<file path="config.mk">
export PLATFORM = asap7
export DESIGN_NAME = flex_fifo
export DESIGN_NICKNAME = d
export VERILOG_FILES = /design/src/rtl/flex_fifo_pkg.sv /design/src/rtl/flex_fifo_mem.sv /design/src/rtl/flex_fifo.sv
export SDC_FILE = /design/constraint.sdc
export NUM_CORES = 1
export LEC_CHECK = 0
export BUFFER_PORTS_ARGS = -buffer_cell BUFx2_ASAP7_75t_R
export CAP_MARGIN = 15
export CELL_PAD_IN_SITES_DETAIL_PLACEMENT = 0
export CELL_PAD_IN_SITES_GLOBAL_PLACEMENT = 1
export CORE_UTILIZATION = 45
export CORNER = BC
export DETAILED_ROUTE_END_ITERATION = 8
export PLACE_DENSITY = 0.88
export SYNTH_ARGS = -nofsm -noshare
export SYNTH_HDL_FRONTEND = slang
export SYNTH_SLANG_ARGS = --single-unit
</file>
<file path="constraint.sdc">
# times in ps, capacitances in fF
create_clock -name clk -period 180 [get_ports clk]
set_input_delay 18 -clock clk [delete_from_list [all_inputs] [get_ports clk]]
set_output_delay 18 -clock clk [all_outputs]
set_load 10 [all_outputs]
</file>
<file path="src/rtl/flex_fifo_pkg.sv">
// Shared definitions for flex_fifo: read-mode constants and an
// elaboration-time sanity check on depth and threshold parameters.
package flex_fifo_pkg;

    localparam int FIFO_MODE_STD  = 0;
    localparam int FIFO_MODE_FWFT = 1;

    // True when both thresholds lie within 0..FIFO_DEPTH for the given pointer width.
    function automatic bit fifo_params_ok(input int addr_width,
                                          input int afull_th,
                                          input int aempty_th);
        int depth;
        depth = 2 ** addr_width;
        return (addr_width >= 1) &&
               (afull_th  >= 0) && (afull_th  <= depth) &&
               (aempty_th >= 0) && (aempty_th <= depth);
    endfunction

endpackage

</file>
<file path="src/rtl/flex_fifo_mem.sv">
// Simple dual-port storage for flex_fifo: one write port, one read port that is
// either registered (loaded on re) or combinational, chosen by REG_READ.
module flex_fifo_mem #(
    parameter int DATA_WIDTH = 8,
    parameter int ADDR_WIDTH = 4,
    parameter bit REG_READ   = 1'b1
) (
    input  logic                  clk,
    input  logic                  rst_n,
    input  logic                  we,
    input  logic [ADDR_WIDTH-1:0] waddr,
    input  logic [DATA_WIDTH-1:0] wdata,
    input  logic                  re,
    input  logic [ADDR_WIDTH-1:0] raddr,
    output logic [DATA_WIDTH-1:0] rdata
);

    logic [DATA_WIDTH-1:0] mem [0:(2**ADDR_WIDTH)-1];

    // Array contents are deliberately never reset.
    always_ff @(posedge clk) begin
        if (we) begin
            mem[waddr] <= wdata;
        end
    end

    generate
        if (REG_READ) begin : g_reg_read
            logic [DATA_WIDTH-1:0] rdata_q;

            always_ff @(posedge clk) begin
                if (!rst_n) begin
                    rdata_q <= '0;
                end else if (re) begin
                    rdata_q <= mem[raddr];
                end
            end

            assign rdata = rdata_q;
        end else begin : g_comb_read
            logic unused_ctrl;

            assign unused_ctrl = &{1'b0, rst_n, re};
            assign rdata       = mem[raddr];
        end
    endgenerate

endmodule

</file>
<file path="src/rtl/flex_fifo.sv">
// Synchronous FIFO with registered status flags, selectable registered-read or
// first-word-fall-through output, and one-cycle overflow/underflow pulses.
module flex_fifo
    import flex_fifo_pkg::*;
#(
    parameter int DATA_WIDTH = 8,
    parameter int ADDR_WIDTH = 4,
    parameter int FWFT       = 0,
    parameter int AFULL_TH   = 12,
    parameter int AEMPTY_TH  = 2
) (
    input  logic                  clk,
    input  logic                  rst_n,
    input  logic                  w_en,
    input  logic [DATA_WIDTH-1:0] w_data,
    input  logic                  r_en,
    output logic [DATA_WIDTH-1:0] r_data,
    output logic                  r_valid,
    output logic                  is_empty,
    output logic                  is_full,
    output logic                  almost_empty,
    output logic                  almost_full,
    output logic [ADDR_WIDTH:0]   data_avail,
    output logic [ADDR_WIDTH:0]   room_avail,
    output logic                  overflow,
    output logic                  underflow
);

    localparam int            FIFO_DEPTH = 2 ** ADDR_WIDTH;
    localparam int            CW         = ADDR_WIDTH + 1;
    localparam logic [CW-1:0] DEPTH_C    = CW'(FIFO_DEPTH);
    localparam logic [CW-1:0] AFULL_C    = CW'(AFULL_TH);
    localparam logic [CW-1:0] AEMPTY_C   = CW'(AEMPTY_TH);

    generate
        if (!fifo_params_ok(ADDR_WIDTH, AFULL_TH, AEMPTY_TH)) begin : g_bad_threshold
            $error("flex_fifo: AFULL_TH/AEMPTY_TH must lie in 0..FIFO_DEPTH");
        end
        if ((FWFT != FIFO_MODE_STD) && (FWFT != FIFO_MODE_FWFT)) begin : g_bad_mode
            $error("flex_fifo: FWFT must be FIFO_MODE_STD or FIFO_MODE_FWFT");
        end
    endgenerate

    // Requests are fire-and-forget: a write/read is accepted at the edge when
    // w_en/r_en is high and the registered full/empty flag permits it; there is
    // no back-pressure beyond the flags, and a refused request only pulses
    // overflow/underflow in the following cycle.
    logic          wr_ok;
    logic          rd_ok;
    logic [CW-1:0] w_ptr;
    logic [CW-1:0] r_ptr;
    logic [CW-1:0] count_q;
    logic [CW-1:0] count_d;
    logic [CW-1:0] room_q;
    logic          empty_q;
    logic          full_q;
    logic          aempty_q;
    logic          afull_q;
    logic          ovf_q;
    logic          unf_q;
    logic          rvalid_q;
    logic [DATA_WIDTH-1:0] mem_rdata;

    assign wr_ok = w_en & ~full_q;
    assign rd_ok = r_en & ~empty_q;

    // Reset folds into count_d so every flag register derives from one value.
    always_comb begin
        count_d = count_q;
        if (!rst_n) begin
            count_d = '0;
        end else if (wr_ok && !rd_ok) begin
            count_d = count_q + 1'b1;
        end else if (rd_ok && !wr_ok) begin
            count_d = count_q - 1'b1;
        end
    end

    always_ff @(posedge clk) begin
        if (!rst_n) begin
            w_ptr    <= '0;
            r_ptr    <= '0;
            ovf_q    <= 1'b0;
            unf_q    <= 1'b0;
            rvalid_q <= 1'b0;
        end else begin
            if (wr_ok) begin
                w_ptr <= w_ptr + 1'b1;
            end
            if (rd_ok) begin
                r_ptr <= r_ptr + 1'b1;
            end
            ovf_q    <= w_en & full_q;
            unf_q    <= r_en & empty_q;
            rvalid_q <= rd_ok;
        end
    end

    // Status registers track the post-update count with no extra cycle of lag.
    always_ff @(posedge clk) begin
        count_q  <= count_d;
        room_q   <= DEPTH_C - count_d;
        empty_q  <= (count_d == '0);
        full_q   <= (count_d == DEPTH_C);
        aempty_q <= (count_d <= AEMPTY_C);
        afull_q  <= (count_d >= AFULL_C);
    end

    flex_fifo_mem #(
        .DATA_WIDTH (DATA_WIDTH),
        .ADDR_WIDTH (ADDR_WIDTH),
        .REG_READ   (FWFT == FIFO_MODE_STD)
    ) u_mem (
        .clk   (clk),
        .rst_n (rst_n),
        .we    (wr_ok),
        .waddr (w_ptr[ADDR_WIDTH-1:0]),
        .wdata (w_data),
        .re    (rd_ok),
        .raddr (r_ptr[ADDR_WIDTH-1:0]),
        .rdata (mem_rdata)
    );

    assign r_data       = mem_rdata;
    assign r_valid      = (FWFT == FIFO_MODE_FWFT) ? ~empty_q : rvalid_q;
    assign is_empty     = empty_q;
    assign is_full      = full_q;
    assign almost_empty = aempty_q;
    assign almost_full  = afull_q;
    assign data_avail   = count_q;
    assign room_avail   = room_q;
    assign overflow     = ovf_q;
    assign underflow    = unf_q;

endmodule
</file>
==> flow_summary_export.csv <==
group,metric,value,unit
grt,grt_overflow,0,
route,wl_m3,1250,µm
worst_setup_path,r2r_end,"u_mem.rdata[1]$_SDFFE_PN0P_",
floorplan,chipHeight,17.5,µm
sta,skew,5.67,ps
power,power,5.27,mW
power,max-vdd-ir-drop,14800,µV
clock_tree,insertion_delay,66,ps
sta,fmax,5.09,GHz
hold_path,hold_class,"in2reg",
floorplan,die_w,17.5,µm
worst_setup_path,crit_type,"reg2reg",
route,drt_iter0_drc,153,
sta,rsz0062_at_grt,"true",
sta,slew_headroom,80.2,%
worst_setup_path,reg2reg_from,"r_ptr[1]$_SDFFE_PN0P_",
yosys,synth-seq-cells,160,
route,wl_m2,880,µm
yosys,syn_nets,857,
grt,grt_pass1_wl,3480,µm
final_layout,area_delta_synth_final,21.2,%
floorplan,dieArea,308,µm²
placement,pre_cts_slack,-20.6,ps
power,leakagePower,98.5,nW
run_status,violations,"negative setup slack",
yosys,synth.yosys.seq_area_share,42.9,%
worst_setup_path,cp-start-kind,"register",
route,vias,7785,
sta,fin_ws,-16.6,ps
worst_setup_path,crit_end,"u_mem.rdata[1]$_SDFFE_PN0P_",
floorplan,start_util,45.6,%
sta,fin_crit_sh,109,%
run,maxCapViolCount,0,
worst_setup_path,r2r_slack,-17,ps
clock_tree,clockBufferDepth,2,
final_layout,drive_gt1_share,47.0,%
power,power_density,40000,mW/mm²
sta,finalSetupViolCount,59,
floorplan,core,239,µm²
route,drt-total-wl,2410,µm
final_layout,final_core_util,55.3,%
route,vias_per_cell,7.25,
clock_tree,htree_levels,4,
final_layout,final_cell_mix,"DFFHQNx1, NAND2x1, INVx1",
run_status,outcome,"complete, but fails checks",
worst_setup_path,crit_required,242,ps
route,wire_per_inst,2.24,µm
grt,grt_max_degree,27,
route,drtAntennaViolNets,0,
worst_setup_path,rr_worst_depth,7,
worst_setup_path,cp-startpoint,"r_ptr[1]$_SDFFE_PN0P_",
yosys,synth_top_cell_by_area,"DFFHQNx1",
grt,grt_pass1_vias,6768,
yosys,synth.area.top_cells,"DFFHQNx1, NAND2x1, OA211x2",
clock_tree,cts_buffers,17,
floorplan,ios,37,
placement,portBuffers,36,
final_layout,antenna-diode-count,0,
placement,gp_congestion,0.562,
worst_setup_path,worstPathMaxFanout,8,
placement,place_hpwl,1520,µm
final_layout,fillers,1102,
route,post-route-drc-count,0,
sta,max_slew.worst_pin.slew,63.3,ps
route,dr.pass1.iters,4,
yosys,netlist.area_leader.share,42.9,%
yosys,syn_area,109,µm²
clock_tree,clk_pin_slew,12,ps
clock_tree,cts_root_buffer,"BUFx4",
sta,hold_viol_final,0,
worst_setup_path,cp-end-kind,"register",
final_layout,final_common_cell,"DFFHQNx1",
floorplan,num_rows,57,
yosys,synth_area_per_cell,0.129,µm²
worst_setup_path,cp.arrival,259,ps
sta,fin_tns_setup,-357,ps
yosys,yosysWarnings,1,
sta,drv_slew,0,
clock_tree,clock-sinks,160,
hold_path,min_from,"w_data[4]",
yosys,yosysUniqueCellTypes,37,
clock_tree,cts_tree,"done",
sta,fin_crit,197,ps
route,m4_wirelength,229,µm
sta,fin_hold_ws,3.39,ps
final_layout,nets,960,
yosys,postSynthCellCount,845,
grt,globalRouteTotalUtil,9.05,%
## per-stage QoR
step / instances / area, µm²
final: 1074 / 132
after detailed placement: 987 / 116
after global routing: 1074 / 132
after floorplan: 845 / 111
after CTS: 1048 / 127
after global placement: 987 / 116
## power by group
group	leakage [nW]	internal [mW]	switching [mW]	total [mW]
clock	5.46	0.828	0.563	1.39
sequential	22.8	1.78	0.199	1.98
combinational	70.2	1.03	0.867	1.90
total	98.5	3.64	1.63	5.27
## per-layer routing
metal  vias up  share of wire (%)  track usage (%)
M1        3028                  -                -
M2        4234                 37             20.7
M3         460                 52             19.0
M4          55                9.5             2.35
M5           4                1.7             1.81
M6           4              0.083                0
M7           -               0.46                0
## cells in the mapped netlist
cell type / count
AND2x2: 15
AND2x4: 2
AND3x1: 15
AND3x2: 1
AND4x1: 5
AND4x2: 2
AND5x2: 1
AO211x2: 1
AO21x1: 79
AO221x1: 2
AO31x2: 1
AOI211x1: 1
AOI21x1: 1
AOI221x1: 1
BUFx2: 36
BUFx3: 27
BUFx4f: 1
BUFx6f: 6
DFFHQNx1: 160
INVx1: 93
INVx2: 3
NAND2x1: 141
NAND2x2: 1
NOR2x1: 51
OA211x2: 72
OA21x2: 81
OA33x2: 16
OAI21x1: 4
OR2x2: 3
OR3x1: 5
OR3x2: 1
OR4x1: 3
OR4x2: 1
OR5x1: 2
XNOR2x1: 1
XNOR2x2: 8
XOR2x2: 2
## registers in the layout, summed over array words and instances, names as in the netlist
signal / flops
r_ptr: 4
room_avail: 5
almost_full: 1
r_valid: 1
is_full: 1
u_mem.rdata: 8
is_empty: 1
underflow: 1
data_avail: 4
overflow: 1
u_mem.mem: 128
almost_empty: 1
w_ptr: 4
## critical path: stages (launching register included)
cell	delay, ps
DFFHQNx3	50
BUFx6f	20
BUFx12f	16
NAND2x1	6
OA211x2	27
OA33x2	30
AO21x1	16
OA211x2	24
## cell families after synthesis
group                  Yosys count  share of synthesized area, %
AO/OA/AOI/OAI                  259                          25.4
AND/OR/NAND/NOR                249                          20.6
flip-flops                     160                          42.9
XOR/XNOR                        11                          1.64
buffers and inverters          166                          9.40
## timing repair
item | CTS | global route
pin swaps | 14 | 25
endpoints found under the setup margin | 80 | 88
hold endpoints to repair | 137 | 31
hold buffers | 18 | 5
gates resized for setup | 41 | 59
gates cloned | 3 | 9
setup buffers | 9 | 12
## area by class of cell
class	count	area, µm²	area share, %
clock buffers	23	5.06	3.84
flip-flops and latches	160	46.7	35.5
repair buffers	151	16.2	12.3
well taps	114	3.32	2.52
multi-input cells	522	55.1	41.8
inverters	96	4.40	3.34
clock inverters	8	0.948	0.719
## worst min path at each step
| stage | endpoint | cells past startpoint |
|---|---|---|
| after floorplan | overflow$_SDFF_PN0_ | 1 |
| after global placement | overflow$_SDFF_PN0_ | 2 |
| after detailed placement | overflow$_SDFF_PN0_ | 2 |
| after CTS | u_mem.mem[3][6]$_DFFE_PP_ | 3 |
| after global routing | u_mem.mem[3][4]$_DFFE_PP_ | 3 |
| final | u_mem.mem[3][4]$_DFFE_PP_ | 3 |
Power figures use the tool's default switching activity.
